### src/rtl/serial_pattern_tx.sv
// serial_pattern_tx
//   Serial bit-stream transmitter. It drives the 1-bit serial input of the
//   sequence-detector FSMs from a parallel word. On an accepted start, the
//   word is shifted out MSB first, one bit per clock. GAP idle-zero cycles
//   follow the frame, and then done pulses for one cycle.
//
//   Optional feature macro: SERIAL_PARITY_EN
//     When defined, one even-parity bit (the XOR of the captured word) is
//     sent after the LSB with valid=1. The frame is then WIDTH+1 bits long.
//
// Parameters
//   WIDTH  bits per frame (>=2)
//   GAP    idle cycles with x=0 after the last frame bit (>=0)
//
// Ports
//   clk        in   1      system clock, rising edge
//   rst        in   1      asynchronous reset, active-high
//   start      in   1      request to load data and transmit
//   data       in   WIDTH  word to send, captured on the accepting edge only
//   x          out  1      serial data out, registered
//   valid      out  1      high while x carries a frame bit
//   busy       out  1      high from the cycle after accept until done falls
//   done       out  1      one-cycle pulse at the end of the frame
//   state_dbg  out  2      current FSM state, for observation only
//
// Handshake: start is a request qualified only in IDLE, which is exactly the
// condition busy==0. A start seen while busy is dropped, not queued. data is
// sampled only on the edge that accepts start. All outputs are registered
// (Moore), so start and data have no combinational path to any output.
module serial_pattern_tx #(
  parameter int WIDTH = 8,
  parameter int GAP   = 2
) (
  input  logic             clk,
  input  logic             rst,
  input  logic             start,
  input  logic [WIDTH-1:0] data,
  output logic             x,
  output logic             valid,
  output logic             busy,
  output logic             done,
  output logic [1:0]       state_dbg
);

`ifdef SERIAL_PARITY_EN
  localparam int FRAME = WIDTH + 1;
`else
  localparam int FRAME = WIDTH;
`endif

  localparam int CW = $clog2(WIDTH + 2);
  localparam int GW = (GAP > 0) ? $clog2(GAP + 1) : 1;

  // Both counters are loaded with (length - 1). Each FSM state exits on the
  // edge at which its counter reads zero, so the counters never wrap.
  localparam logic [CW-1:0] CNT_LOAD = CW'(FRAME - 1);
  localparam logic [GW-1:0] GAP_LOAD = (GAP > 0) ? GW'(GAP - 1) : '0;

  typedef enum logic [1:0] {
    S_IDLE  = 2'd0,
    S_SHIFT = 2'd1,
    S_GAP   = 2'd2,
    S_DONE  = 2'd3
  } state_t;

  state_t           state_q, state_d;
  logic [FRAME-1:0] shreg_q, shreg_d;
  logic [CW-1:0]    cnt_q, cnt_d;
  logic [GW-1:0]    gcnt_q, gcnt_d;
  logic             x_q, x_d;
  logic             valid_q, valid_d;
  logic             busy_q, busy_d;
  logic             done_q, done_d;
  logic [FRAME-1:0] frame_load;

`ifdef SERIAL_PARITY_EN
  assign frame_load = {data, ^data};
`else
  assign frame_load = data;
`endif

  always_ff @(posedge clk or posedge rst) begin
    if (rst) begin
      state_q <= S_IDLE;
      shreg_q <= '0;
      cnt_q   <= '0;
      gcnt_q  <= '0;
      x_q     <= 1'b0;
      valid_q <= 1'b0;
      busy_q  <= 1'b0;
      done_q  <= 1'b0;
    end else begin
      state_q <= state_d;
      shreg_q <= shreg_d;
      cnt_q   <= cnt_d;
      gcnt_q  <= gcnt_d;
      x_q     <= x_d;
      valid_q <= valid_d;
      busy_q  <= busy_d;
      done_q  <= done_d;
    end
  end

  always_comb begin
    state_d = state_q;
    shreg_d = shreg_q;
    cnt_d   = cnt_q;
    gcnt_d  = gcnt_q;
    x_d     = 1'b0;
    valid_d = 1'b0;
    busy_d  = 1'b0;
    done_d  = 1'b0;

    case (state_q)
      S_IDLE: begin
        if (start) begin
          state_d = S_SHIFT;
          shreg_d = frame_load;
          cnt_d   = CNT_LOAD;
        end
      end
      S_SHIFT: begin
        if (cnt_q == '0) begin
          shreg_d = '0;
          if (GAP > 0) begin
            state_d = S_GAP;
            gcnt_d  = GAP_LOAD;
          end else begin
            state_d = S_DONE;
          end
        end else begin
          shreg_d = {shreg_q[FRAME-2:0], 1'b0};
          cnt_d   = cnt_q - CW'(1);
        end
      end
      S_GAP: begin
        if (gcnt_q == '0) begin
          state_d = S_DONE;
        end else begin
          gcnt_d = gcnt_q - GW'(1);
        end
      end
      S_DONE: begin
        state_d = S_IDLE;
      end
      default: begin
        state_d = S_IDLE;
        shreg_d = '0;
        cnt_d   = '0;
        gcnt_d  = '0;
      end
    endcase

    // The outputs are decoded from the next state, so the registered
    // outputs line up with the state register in the same cycle.
    case (state_d)
      S_SHIFT: begin
        x_d     = shreg_d[FRAME-1];
        valid_d = 1'b1;
        busy_d  = 1'b1;
      end
      S_GAP: begin
        busy_d = 1'b1;
      end
      S_DONE: begin
        busy_d = 1'b1;
        done_d = 1'b1;
      end
      default: ;
    endcase
  end

  assign x         = x_q;
  assign valid     = valid_q;
  assign busy      = busy_q;
  assign done      = done_q;
  assign state_dbg = state_q;

endmodule

### config.mk
export PLATFORM = asap7
export DESIGN_NAME = serial_pattern_tx
export DESIGN_NICKNAME = d
export VERILOG_FILES = /design/src/rtl/serial_pattern_tx.sv
export SDC_FILE = /design/constraint.sdc
export NUM_CORES = 1
export LEC_CHECK = 0
export BUFFER_PORTS_ARGS = -buffer_cell BUFx4_ASAP7_75t_R
export CAP_MARGIN = 20
export CORE_ASPECT_RATIO = 1.2
export CORE_MARGIN = 3
export CORE_UTILIZATION = 40
export CORNER = TC
export CTS_BUF_LIST = BUFx4_ASAP7_75t_R
export CTS_CLUSTER_SIZE = 24
export DETAILED_ROUTE_END_ITERATION = 7
export PLACE_DENSITY = 0.7
export SYNTH_ARGS = -nofsm -noshare
export SYNTH_HDL_FRONTEND = slang
export SYNTH_SLANG_ARGS = --single-unit
### constraint.sdc
# times in ps, capacitances in fF
create_clock -name clk -period 240 [get_ports clk]
set_clock_uncertainty 20 [all_clocks]
set_input_delay 12 -clock clk [delete_from_list [all_inputs] [get_ports clk]]
set_output_delay 12 -clock clk [all_outputs]
set_load 2 [all_outputs]
# ---- Word level (Yosys, flattened, before mapping)
# Index checks and enable logic that the tools add are counted.
dict set report totals {
  ff_bits 20
  inputBits 11
  out_inout_bits 6
  wordCells 47
}
dict set report classes {
  n_addsub 2
  n_eq_ne 10
  muxes 17
  reduce_logical 9
}
# cell count
set ops {}
lappend ops {{two-way mux 8 bit} 2}
lappend ops {{case mux 8 bit (2 select lines)} 1}
lappend ops {{two-way mux 2 bit} 5}
lappend ops {{equality test 2 bit, second input constant} 4}
lappend ops {{two-way mux 4 bit} 2}
lappend ops {{inequality test 2 bit, second input constant} 4}
lappend ops {{case mux 2 bit (4 select lines)} 1}
lappend ops {{case mux 4 bit (2 select lines)} 1}
lappend ops {{AND reduction 3 bit} 2}
lappend ops {{equality test 2 x 1 -> 1 bit, second input constant} 2}
lappend ops {{logical NOT 2 bit} 2}
lappend ops {{logical NOT 4 bit} 1}
lappend ops {{two-way mux 1 bit} 4}
lappend ops {{case mux 2 bit (2 select lines)} 1}
lappend ops {{nonzero test 2 bit} 2}
lappend ops {{subtractor 4 x 1 -> 4 bit, second input constant} 1}
lappend ops {{OR reduction 3 bit} 1}
lappend ops {{AND reduction 2 bit} 1}
lappend ops {{subtractor 2 x 1 -> 2 bit, second input constant} 1}

# ---- Depth between registers and ports, before layout
# Gate-level depths: netlist (run 1).
dict set report logic_depth {
  depth_word 6
  mapped_depth 5
  depth_no_buf 4
}

# ---- Worst setup path after synthesis (run 1)
# No wires, ideal clock.
dict set report synth_timing {
  path_type {flip-flop to flip-flop}
  from {register state_q[0] (netlist: state_dbg[0])}
  to {register shreg_q[1]}
  setup_time_ps 28.6
  arrival_time_ps 189.5
  required_ps 191.4
  setup_slack_ps 1.9
  stages_incl_launch_ff 6
  n_path_buf 1
  synth_period_minus_slack_ps 238.1
  cell_sequence {DFFASRHQNx1 -> INVx2 -> OAI21x1 -> BUFx3 -> AOI21x1 -> AOI22x1}
}
dict set report synth_between {
  elab_chain_cells 3
  elab_cells_between_ends 6
  cone_classes {2 x eq/ne; 1 x mux; 3 x reduce/logical}
}
# element line_no
set synth_rtl {}
lappend synth_rtl {{start, declared} 66} ;# state_t state_q, state_d;
lappend synth_rtl {{start signal, assigned} 93} ;# state_q <= state_d;
lappend synth_rtl {{equality test 2 x 1 -> 1 bit or logical NOT 2 bit (tied branches)} 114} ;# case (state_q)
lappend synth_rtl {{nonzero test 2 bit (no source line) or inequality test 2 bit (tied branches)} n/a}
lappend synth_rtl {{AND reduction 2 bit (no source line)} n/a}
lappend synth_rtl {{end signal, assigned} 94} ;# shreg_q <= shreg_d;
lappend synth_rtl {{end, declared} 67} ;# logic [FRAME-1:0] shreg_q, shreg_d;
# Several ways; a longest one is shown, not always the timed one.
# A chain may end at the register's enable or synchronous reset.

# ---- Worst setup path after layout (run 1)
dict set report layout_timing {
  from {register state_q[1] (netlist: state_dbg[1])}
  to {register shreg_q[4]}
}
# Same word-level chain as after synthesis.

==> reports/metrics.cfg, run 1 <==
[clock_network]
root_buffer=BUFx4
cts.clk_slew.worst_paths_ps=21
cts_buffers=3
cts_buffer_depth=2
cts-htree-levels=1
cts.sinks=19
clk_latency_ps=51
cts_tree=built

[routing]
drcViolationCount=0
drt_wl_total_um=269
antenna_left=0
drt_iter0_drc=17
wl_per_cell_um=1.394
vias=980
dr.pass1.iters=2
avgViaCountPerCell=5.078

[logic_synthesis]
syn_area_um2=13.21
synth-simple-area-share_pct=18.65
postSynth.asyncResetShare_pct=100.0
synth_top_cell_area_share_pct=54.53
ys_seq_area_share_pct=54.53
synth_compound_area_share_pct=20.31
synthAdderAreaFrac_pct=0
syn_inst=83
synth_xor_xnor_area_share_pct=0
synth_largest_area_cell=DFFASRHQNx1
synth_area_leaders=DFFASRHQNx1, AOI22x1, AOI21x1, OR2x2, OR3x1
synth_comb_area_leader=compound AO/OA/AOI/OAI gates
synth_area_per_cell_um2=0.1591
synth_cell_types=24
synth-main-ff-cell=DFFASRHQNx1
synth_warnings=1
synth_seq_cells=19

[place]
dpl.cell_count=170
port_buffers=16
dp_hpwl_um=204.2
dpl-instance-area_um2=17.82
dp_slack_ps=0.3330
gp_congestion=0.4907

[final_layout]
drive_gt1_share_pct=43.62
fin_cells=193
nets=161
design_area_um2=19.62
synthToLayoutAreaGrowth_pct=48.57
n_antenna_cell=0

[global_routing]
grt_max_degree=20
grt_pass1_vias=957
grt_pass1_wl_um=454
overflow=0
track_usage_pct=2.526

[run_status]
status=completed

[sta]
slew_viol_final=0
clock.fmax_mhz=4186
tightest_slew_ps=161.2
rsz0062_at_grt=true
layout_setup_ws_ps=1.133
finalSetupViolCount=0
period_needed_ps=238.9
hold_viol_final=0
post-route-period-util_pct=99.53
slew-limit-headroom_pct=49.61

[worst_setup_path]
path_class=register to register
end_kind=register
timing.critical_path.from=state_dbg[1]$_DFF_PP0_
r2r_start=state_dbg[1]$_DFF_PP0_
worstSetupStartpointType=register
rr_endpoint=shreg_q[4]$_DFFE_PP0P_
cp.required_ps=252
ff2ff_setup_slack_ps=1
arrival_ps=251
reg2reg_depth=5
endpoint=shreg_q[4]$_DFFE_PP0P_
crit_path_max_fanout=7

[power]
switching_power_uw=169.7
p_comb_share_pct=53.0
ir_worst_vdd_mv=12.74
swShare_pct=35.82
seqPwrFrac_pct=34.8
power_frac_clock_pct=12.2
power.internal_uw=304.1
leakage_nw=14.23
power_density_nw_per_um2=24140

[floorplan]
die_y_um=12.29
start_util_pct=42.90
core_um2=30.79
io_pins=17
rows=22
chipWidth_um=11.25
dieArea_um2=138.2

[hold_path]
hp-class=primary input to async pin

[run]
drv_cap=0

sequential cells by signal, summed over array words and instances (netlist names):
signal,cells
shreg_q,7
cnt_q,4
gcnt_q,2
state_dbg,2
busy,1
done,1
valid,1
x,1
worst max-delay path, stage by stage, from the launching register on:
cell	delay, ps
DFFASRHQNx1	78
INVx4	11
OR3x1	43
BUFx6f	27
OR2x2	24
AOI22x1	15
worst min-delay path by stage:
stage | cells after the start | from | end | slack [ps]
after floorplan | 1 | data[7] | x$_DFF_PP0_ | -0.1
after global placement | 2 | data[7] | x$_DFF_PP0_ | 24
after detailed placement | 2 | data[7] | x$_DFF_PP0_ | 25
after global routing | 4 | data[7] | x$_DFF_PP0_ | 2
final | 3 | rst | gcnt_q[0]$_DFFE_PP0P_ | 0.8
after CTS | 4 | data[7] | x$_DFF_PP0_ | 0.4
Yosys cell counts, types with 2 or more instances:
library cell	number
DFFASRHQNx1	19
INVx1	10
AOI21x1	7
OR2x2	7
AOI22x1	6
OR3x1	6
AND3x1	4
AO21x1	4
NOR2x1	4
AND2x2	2
per-stage QoR:
step | setup TNS [ps] | hold WS, ps | util (%) | total power [mW]
3_5_place_dp | 0 | 24.76 | 57.86 | 0.4095
2_1_floorplan | 0 | -0.1024 | - | 0.3443
4_1_cts | 0 | 0.4265 | 63.45 | 0.4721
5_1_grt | -5.096 | 1.840 | 63.73 | 0.4936
3_3_place_gp | 0 | 24.43 | 57.86 | 0.4073
6_report | 0 | 0.7862 | 63.73 | 0.4738
what timing repair did:
action,CTS,global route
hold buffers,18,0
setup endpoints to repair,0,6
setup buffers,0,1
resized for setup,0,0
endpoints found under the hold margin,28,0
power groups by stage:
stage                     clock [mW]  combinational (mW)  sequential [mW]
after CTS                     0.0591               0.248            0.165
final                         0.0577               0.251            0.165
after floorplan                    0               0.177            0.168
after detailed placement           0               0.242            0.168
after global placement             0               0.240            0.167
after global routing          0.0620               0.265            0.167
cell families after synthesis:
| group | Yosys count |
|---|---|
| simple gates | 27 |
| other cells | 1 |
| flops | 19 |
| buf+inv | 14 |
| compound gates | 22 |
placed cells by master (no fill, tap or decap), drive strengths merged:
master,netlist,final
OAI21,1,1
OA21,1,1
INV,12,12
OA211,1,1
OR2,8,8
AO22,1,1
DFFASRHQN,19,19
AOI21,7,7
AND2,2,2
BUF,2,50
OR3,6,6
TIEHI,1,19
AOI22,6,6
AO21,4,4
NOR2,4,4
AND4,1,1
AOI211,1,1
NAND2,2,2
AND3,4,4
metal layers:
metal | track usage [%] | wire length, um
M7 | 0 | 0
M6 | 0 | 0
M5 | 0.8416 | 10
M4 | 1.259 | 23
M3 | 4.876 | 131
M2 | 5.319 | 103
cell type report:
class	count	area [um^2]
Clock buffer	4	0.4082
Fill cell	176	11.17
Inverter	12	0.5832
Multi-Input combinational cell	49	5.147
Sequential cell	19	7.203
Tap cell	44	1.283
Tie cell	19	0.8311
Timing Repair Buffer	46	4.170
No activity file was read; power rests on OpenSTA's default activity.
==> inputs of run 2 (changes only) <==
--- a/config.mk
+++ b/config.mk
@@ -7,6 +7,8 @@
 export LEC_CHECK = 0
 export BUFFER_PORTS_ARGS = -buffer_cell BUFx4_ASAP7_75t_R
 export CAP_MARGIN = 20
+export CELL_PAD_IN_SITES_DETAIL_PLACEMENT = 1
+export CELL_PAD_IN_SITES_GLOBAL_PLACEMENT = 1
 export CORE_ASPECT_RATIO = 1.2
 export CORE_MARGIN = 3
 export CORE_UTILIZATION = 40
@@ -14,7 +16,7 @@
 export CTS_BUF_LIST = BUFx4_ASAP7_75t_R
 export CTS_CLUSTER_SIZE = 24
 export DETAILED_ROUTE_END_ITERATION = 7
-export PLACE_DENSITY = 0.7
+export PLACE_DENSITY = 0.81
 export SYNTH_ARGS = -nofsm -noshare
 export SYNTH_HDL_FRONTEND = slang
 export SYNTH_SLANG_ARGS = --single-unit
==> run 2 against run 1 <==
  * Cell count is 1.6% higher
  * First-iteration DRC count shrank 59%
  * Core utilization is 0.52 points higher
  * Clock power is 8.1% lower
  * Design area is 0.82% higher
  * Register-to-register slack improved by 4 ps
==> reports/metrics.cfg, run 2 (synthesis results as in run 1) <==
[final_layout]
n_antenna_cell=0  ; unchanged
final_cell_mix=BUFx2, DFFASRHQNx1, TIEHIx1, BUFx4, BUFx3  ; was BUFx4, DFFASRHQNx1, TIEHIx1, BUFx2, INVx1
drive_gt1_share_pct=46.05  ; was 43.62%
largest_register_ffs=7  ; unchanged
synthToLayoutAreaGrowth_pct=49.78  ; was 48.57%
nets=164  ; was 161
layout_commonest_cell=BUFx2  ; was BUFx4
top_register=shreg_q  ; unchanged
n_fill_cell=251  ; was 176
top_regs=shreg_q (7), cnt_q (4)  ; unchanged
design_area_um2=19.79  ; was 19.62 um^2

[power]
power_frac_clock_pct=11.3  ; was 12.2%
seqPwrFrac_pct=34.8  ; about the same
power.total_uw=470.3  ; was 473.8 uW
leakage_nw=14.44  ; was 14.23 nW
power_density_nw_per_um2=23770  ; was 24140 nW/um^2
swShare_pct=36.63  ; was 35.82%
p_comb_share_pct=54.0  ; was 53.0%
power.internal_uw=298.0  ; was 304.1 uW
ir_worst_vdd_mv=11.92  ; was 12.74 mV
switching_power_uw=172.2  ; was 169.7 uW

[floorplan]
die_y_um=12.29  ; unchanged
chipWidth_um=11.25  ; unchanged
dieArea_um2=138.2  ; unchanged
rows=22  ; unchanged
core_um2=30.79  ; unchanged
io_pins=17  ; unchanged
start_util_pct=42.90  ; unchanged

[sta]
period_needed_ps=234.6  ; was 238.9 ps
rsz0062_at_grt=true  ; unchanged
clock.fmax_mhz=4263  ; was 4186 MHz
post-route-period-util_pct=97.74  ; was 99.53%
tightest_slew_ps=156.8  ; was 161.2 ps
layout_setup_ws_ps=5.426  ; was 1.133 ps
slew_viol_final=0  ; unchanged
finalSetupViolCount=0  ; unchanged
slew-limit-headroom_pct=50.99  ; was 49.61%
setup-tns-final_ps=0  ; unchanged
hold_viol_final=0  ; unchanged

[global_routing]
grt_pass1_vias=1082  ; was 957
grt_use_m2_pct=5.138  ; was 5.319%
use_m4_pct=1.142  ; was 1.259%
grt_max_degree=20  ; unchanged
grt.busiest_layer=M3  ; was M2
grt_pass1_wl_um=500  ; was 454 um
overflow=0  ; unchanged
grt_util_m3_pct=5.812  ; was 4.876%
track_usage_pct=2.845  ; was 2.526%

[clock_network]
cts.clk_slew.worst_paths_ps=22  ; was 21 ps
cts.sinks=19  ; unchanged
cts_tree=built  ; unchanged
cts_buffers=3  ; unchanged
root_buffer=BUFx4  ; unchanged
cts-htree-levels=1  ; unchanged
clk_latency_ps=52  ; was 51 ps
cts_buffer_depth=2  ; unchanged

[routing]
drt_iter0_drc=7  ; was 17
dr.pass1.iters=2  ; unchanged
wl_per_cell_um=1.520  ; was 1.394 um
avgViaCountPerCell=4.939  ; was 5.078
drt_wl_total_um=298  ; was 269 um
vias=968  ; was 980
antenna_left=0  ; unchanged
drcViolationCount=0  ; unchanged

[worst_setup_path]
crit_slowest_cell=DFFASRHQNx1  ; unchanged
path_cells=AND4x1 > OR3x2 > NAND2x2 > OR2x4  ; was INVx4 > OR3x1 > BUFx6f > OR2x2 > AOI22x1
path_class=register to register  ; unchanged
end_kind=register  ; unchanged
worstSetupStartpointType=register  ; unchanged
crit_family=simple AND/OR/NAND/NOR gates  ; was flip-flops
crit_path_max_fanout=9  ; was 7
arrival_ps=250  ; was 251 ps
cp.required_ps=256  ; was 252 ps
slowest_delay_ps=65  ; was 78 ps
cp_num_buf_inv=0  ; was 2

[place]
gp_congestion=0.4760  ; was 0.4907
dp_slack_ps=-4.880  ; was 0.3330 ps
port_buffers=16  ; unchanged
dpl-instance-area_um2=17.93  ; was 17.82 um^2
dp_hpwl_um=228.3  ; was 204.2 um

[run_status]
status=completed  ; unchanged

[run]
drv_cap=0  ; unchanged

[hold_path]
hp-class=primary input to register  ; was primary input to async pin

## run 2: cell count changes in the layout (fill, tap and decap cells not counted)
| cell | previous run | this run |
|---|---|---|
| OR3x2 | 0 | 1 |
| INVx2 | 1 | 3 |
| BUFx4 | 20 | 19 |
| BUFx6f | 3 | 2 |
| INVx1 | 10 | 9 |
| BUFx3 | 9 | 11 |
| OR3x1 | 6 | 5 |
| BUFx2 | 18 | 20 |
## run 2: power groups by stage
stage	sequential [mW]	clock, mW	combinational [mW]
CTS	0.164	0.0540	0.257
global placement	0.165	0	0.245
global route	0.166	0.0571	0.268
detailed placement	0.166	0	0.248
floorplan	0.168	0	0.177
finish	0.163	0.0530	0.254
## run 2: what timing repair did
action                     4_1_cts  5_1_grt
gates resized for setup          1        1
setup buffers                    0        0
pin swaps                        0        2
hold endpoints to repair        28        0
setup endpoints to repair        4        2
hold buffers                    20        0
## run 2: tightest hold or removal path, delay by kind of cell
kind / cells / cell delay [ps]
AOI/OAI and AO/OA: 1 / 19
buffers and inverters: 3 / 56
## run 2: cell type report
type / count / area, um^2 / share of cell area (%)
clock buffers: 3 / 0.3062 / 1.548
clock inverters: 1 / 0.05832 / 0.2948
inverters: 12 / 0.5978 / 3.021
multi-input cells: 49 / 5.161 / 26.09
flip-flops and latches: 19 / 7.203 / 36.40
well taps: 44 / 1.283 / 6.485
tie cells: 19 / 0.8311 / 4.200
repair buffers: 49 / 4.345 / 21.96
## run 2: final timing paths
path / from / to / slack, ps / cells after the start
max in group asynchronous: rst / shreg_q[4]$_DFFE_PP0P_ / 155 / 4
hold / removal: data[7] / x$_DFF_PP0_ / 0.2 / 4
min in group asynchronous: rst / x$_DFF_PP0_ / 15 / 4
setup / recovery: cnt_q[3]$_DFFE_PP0P_ / state_dbg[0]$_DFF_PP0_ / 5 / 4
setup reg to reg: cnt_q[3]$_DFFE_PP0P_ / state_dbg[0]$_DFF_PP0_ / 5 / 4
hold reg to reg: shreg_q[3]$_DFFE_PP0P_ / shreg_q[3]$_DFFE_PP0P_ / 37 / 1
## run 2: through the flow
stage               hold slack (ps)  cells  util [%]
finish                       0.1749    196     64.25
global route                 0.3218    196     64.25
CTS                        0.009208    196     64.20
detailed placement            25.12    172     58.24
global placement              25.43    172     58.24
floorplan                   -0.1024    101         -
## run 2: metal layers
metal,up-vias,wire [um]
M7,-,0
M6,0,0
M5,0,22
M4,12,18
M3,25,151
M2,536,106
M1,395,-
==> inputs of run 3 (changes only) <==
--- a/config.mk
+++ b/config.mk
@@ -16,7 +16,7 @@
 export CTS_BUF_LIST = BUFx4_ASAP7_75t_R
 export CTS_CLUSTER_SIZE = 24
 export DETAILED_ROUTE_END_ITERATION = 7
-export PLACE_DENSITY = 0.81
+export PLACE_DENSITY = 0.78
 export SYNTH_ARGS = -nofsm -noshare
 export SYNTH_HDL_FRONTEND = slang
 export SYNTH_SLANG_ARGS = --single-unit
==> constraint.sdc (replaced) <==
# times in ps, capacitances in fF
create_clock -name clk -period 275 [get_ports clk]
set_clock_uncertainty 20 [all_clocks]
set_input_delay 13.75 -clock clk [delete_from_list [all_inputs] [get_ports clk]]
set_output_delay 13.75 -clock clk [all_outputs]
set_load 2 [all_outputs]
==> run 3 against run 2 <==
  * Global-route usage shrank 0.13 points
  * Via count shrank 4.5%
  * Critical endpoint is now shreg_q[0]$_DFFE_PP0P_
  * Combinational power shrank 22%
  * Flip-flop and latch count is the same
  * Register-to-register slack gained 6 ps
  * Routed wire length shrank 2.0%
  * Die area is the same
  * Worst hold slack gained 0.73 ps
  * Worst setup slack gained 5.6 ps
  * Core utilization shrank 3.4 points
  * Sequential power shrank 12%
  * Non-clock buffer count shrank 11
==> reports/metrics.cfg, run 3 (synthesis results as in run 1) <==
[routing]
antenna_left=0  ; unchanged
top_layer_used=M5  ; unchanged
drt_wl_total_um=292  ; was 298 um
routed-wl-m4_um=20  ; was 18 um
drcViolationCount=0  ; unchanged
vias=924  ; was 968
avgViaCountPerCell=4.995  ; was 4.939
dr.pass1.iters=4  ; was 2
wl_m3_um=146  ; was 151 um
wl_per_cell_um=1.578  ; was 1.520 um
wl_m2_um=103  ; was 106 um
drt_iter0_drc=15  ; was 7

[global_routing]
grt_pass1_wl_um=469  ; was 500 um
grt_max_degree=20  ; unchanged
overflow=0  ; unchanged
grt_pass1_vias=972  ; was 1082
track_usage_pct=2.716  ; was 2.845%

[worst_setup_path]
path_cells=INVx2 > OAI21x1 > AO22x1 > BUFx2  ; was AND4x1 > OR3x2 > NAND2x2 > OR2x4
worstSetupStartpointType=register  ; unchanged
cp.required_ps=291  ; was 256 ps
ff2ff_setup_slack_ps=11  ; was 5 ps
crit_slowest_cell=DFFASRHQNx1  ; unchanged
crit_path_max_fanout=13  ; was 9
end_kind=register  ; unchanged
reg2reg_depth=4  ; unchanged
path_class=register to register  ; unchanged
slowest_delay_ps=76  ; was 65 ps
arrival_ps=280  ; was 250 ps
endpoint=shreg_q[0]$_DFFE_PP0P_  ; was state_dbg[0]$_DFF_PP0_
rr_endpoint=shreg_q[0]$_DFFE_PP0P_  ; was state_dbg[0]$_DFF_PP0_
timing.critical_path.from=state_dbg[0]$_DFF_PP0_  ; was cnt_q[3]$_DFFE_PP0P_
r2r_start=state_dbg[0]$_DFF_PP0_  ; was cnt_q[3]$_DFFE_PP0P_

[place]
port_buffers=16  ; unchanged
dp_hpwl_um=228.4  ; was 228.3 um
gp_congestion=0.4767  ; was 0.4760

[power]
power.internal_uw=247.0  ; was 298.0 uW
power.total_uw=393.4  ; was 470.3 uW
swShare_pct=37.21  ; was 36.63%
seqPwrFrac_pct=36.7  ; was 34.8%
leakage_nw=12.64  ; was 14.44 nW
power_frac_clock_pct=12.9  ; was 11.3%
p_comb_share_pct=50.4  ; was 54.0%
power_density_nw_per_um2=21000  ; was 23770 nW/um^2
switching_power_uw=146.4  ; was 172.2 uW
ir_worst_vdd_mv=9.405  ; was 11.92 mV

[clock_network]
cts_tree=built  ; unchanged
cts.clk_slew.worst_paths_ps=21  ; was 22 ps
cts.sinks=19  ; unchanged
clk_latency_ps=52  ; about the same
cts_setup_buffers=0  ; unchanged
cts-htree-levels=1  ; unchanged
cts_buffer_depth=2  ; unchanged
cts_buffers=3  ; unchanged
root_buffer=BUFx4  ; unchanged

[final_layout]
nets=153  ; was 164
n_fill_cell=244  ; was 251
synthToLayoutAreaGrowth_pct=41.84  ; was 49.78%
top_register=shreg_q  ; unchanged
final_cell_mix=BUFx4, DFFASRHQNx1, TIEHIx1, BUFx2, INVx1  ; was BUFx2, DFFASRHQNx1, TIEHIx1, BUFx4, BUFx3
layout_commonest_cell=BUFx4  ; was BUFx2
n_antenna_cell=0  ; unchanged
top_regs=shreg_q (7), cnt_q (4)  ; unchanged
drive_gt1_share_pct=40.43  ; was 46.05%
largest_register_ffs=7  ; unchanged

[sta]
slew-limit-headroom_pct=49.82  ; was 50.99%
timing.hold.ws_ps=0.9091  ; was 0.1749 ps
finalSetupViolCount=0  ; unchanged
slew_viol_final=0  ; unchanged
hold_viol_final=0  ; unchanged
period_needed_ps=263.9  ; was 234.6 ps
post-route-period-util_pct=95.98  ; was 97.74%
setup-tns-final_ps=0  ; unchanged
rsz0062_at_grt=false  ; was true
tightest_slew_ps=160.6  ; was 156.8 ps
clock.fmax_mhz=3789  ; was 4263 MHz

[floorplan]
die_y_um=12.29  ; unchanged
io_pins=17  ; unchanged
chipWidth_um=11.25  ; unchanged
dieArea_um2=138.2  ; unchanged
rows=22  ; unchanged
core_um2=30.79  ; unchanged
start_util_pct=42.90  ; unchanged

[hold_path]
hp-class=primary input to async pin  ; was primary input to register

[run]
drv_cap=0  ; unchanged

[run_status]
status=completed  ; unchanged

-- run 3: cell types whose count changed in the layout (fill, tap and decap cells not counted), sizes merged --
cell  before  now
BUF       52   42
INV       13   12
-- run 3: power groups by stage --
stage               Clock (mW)  Sequential (mW)  Combinational, mW
finish                  0.0507            0.144              0.198
global route            0.0543            0.147              0.209
CTS                     0.0519            0.145              0.200
detailed placement           0            0.147              0.191
global placement             0            0.146              0.187
floorplan                    0            0.146              0.154
-- run 3: per-layer routing --
metal  global-route usage (%)  up-vias
M1                          -      373
M7                          0        -
M5                      1.625        0
M2                      5.042      510
M4                      1.288       13
M3                      5.333       28
M6                          0        0
-- run 3: repair_timing --
item	4_1_cts	5_1_grt
gates resized for setup	0	0
hold buffers	19	0
hold endpoints to repair	27	0
-- run 3: area by class of cell --
class / instances / area [um^2] / area share [%]
tap: 44 / 1.283 / 6.848
sequential: 19 / 7.203 / 38.44
inverter: 12 / 0.5832 / 3.113
multi-input combinational: 49 / 5.147 / 27.47
timing repair buffer: 38 / 3.281 / 17.51
tie: 19 / 0.8311 / 4.436
clock buffer: 4 / 0.4082 / 2.179
-- run 3: worst min path at each step --
stage            start                   end  slack (ps)
2_1_floorplan  data[7]           x$_DFF_PP0_           2
3_3_place_gp   data[7]           x$_DFF_PP0_          26
3_5_place_dp   data[7]           x$_DFF_PP0_          27
4_1_cts            rst  cnt_q[1]$_DFFE_PP0P_           3
5_1_grt          start       valid$_DFF_PP0_           3
6_report           rst           x$_DFF_PP0_         0.9
-- run 3: through the flow --
step / instance area (um^2) / utilization (%) / setup slack, ps / cells
2_1_floorplan: 14.00 / - / 36.88 / 101
5_1_grt: 18.74 / 60.84 / 1.346 / 185
3_3_place_gp: 16.94 / 55.02 / 15.58 / 162
4_1_cts: 18.74 / 60.84 / 10.30 / 185
6_report: 18.74 / 60.84 / 11.07 / 185
3_5_place_dp: 16.94 / 55.02 / 13.24 / 162
-- run 3: critical path, delay by kind of cell (launching register included) --
| family | cells | cell delay [ps] |
|---|---|---|
| DFF | 1 | 76 |
| AOI/OAI and AO/OA | 2 | 113 |
| buffers and inverters | 2 | 39 |
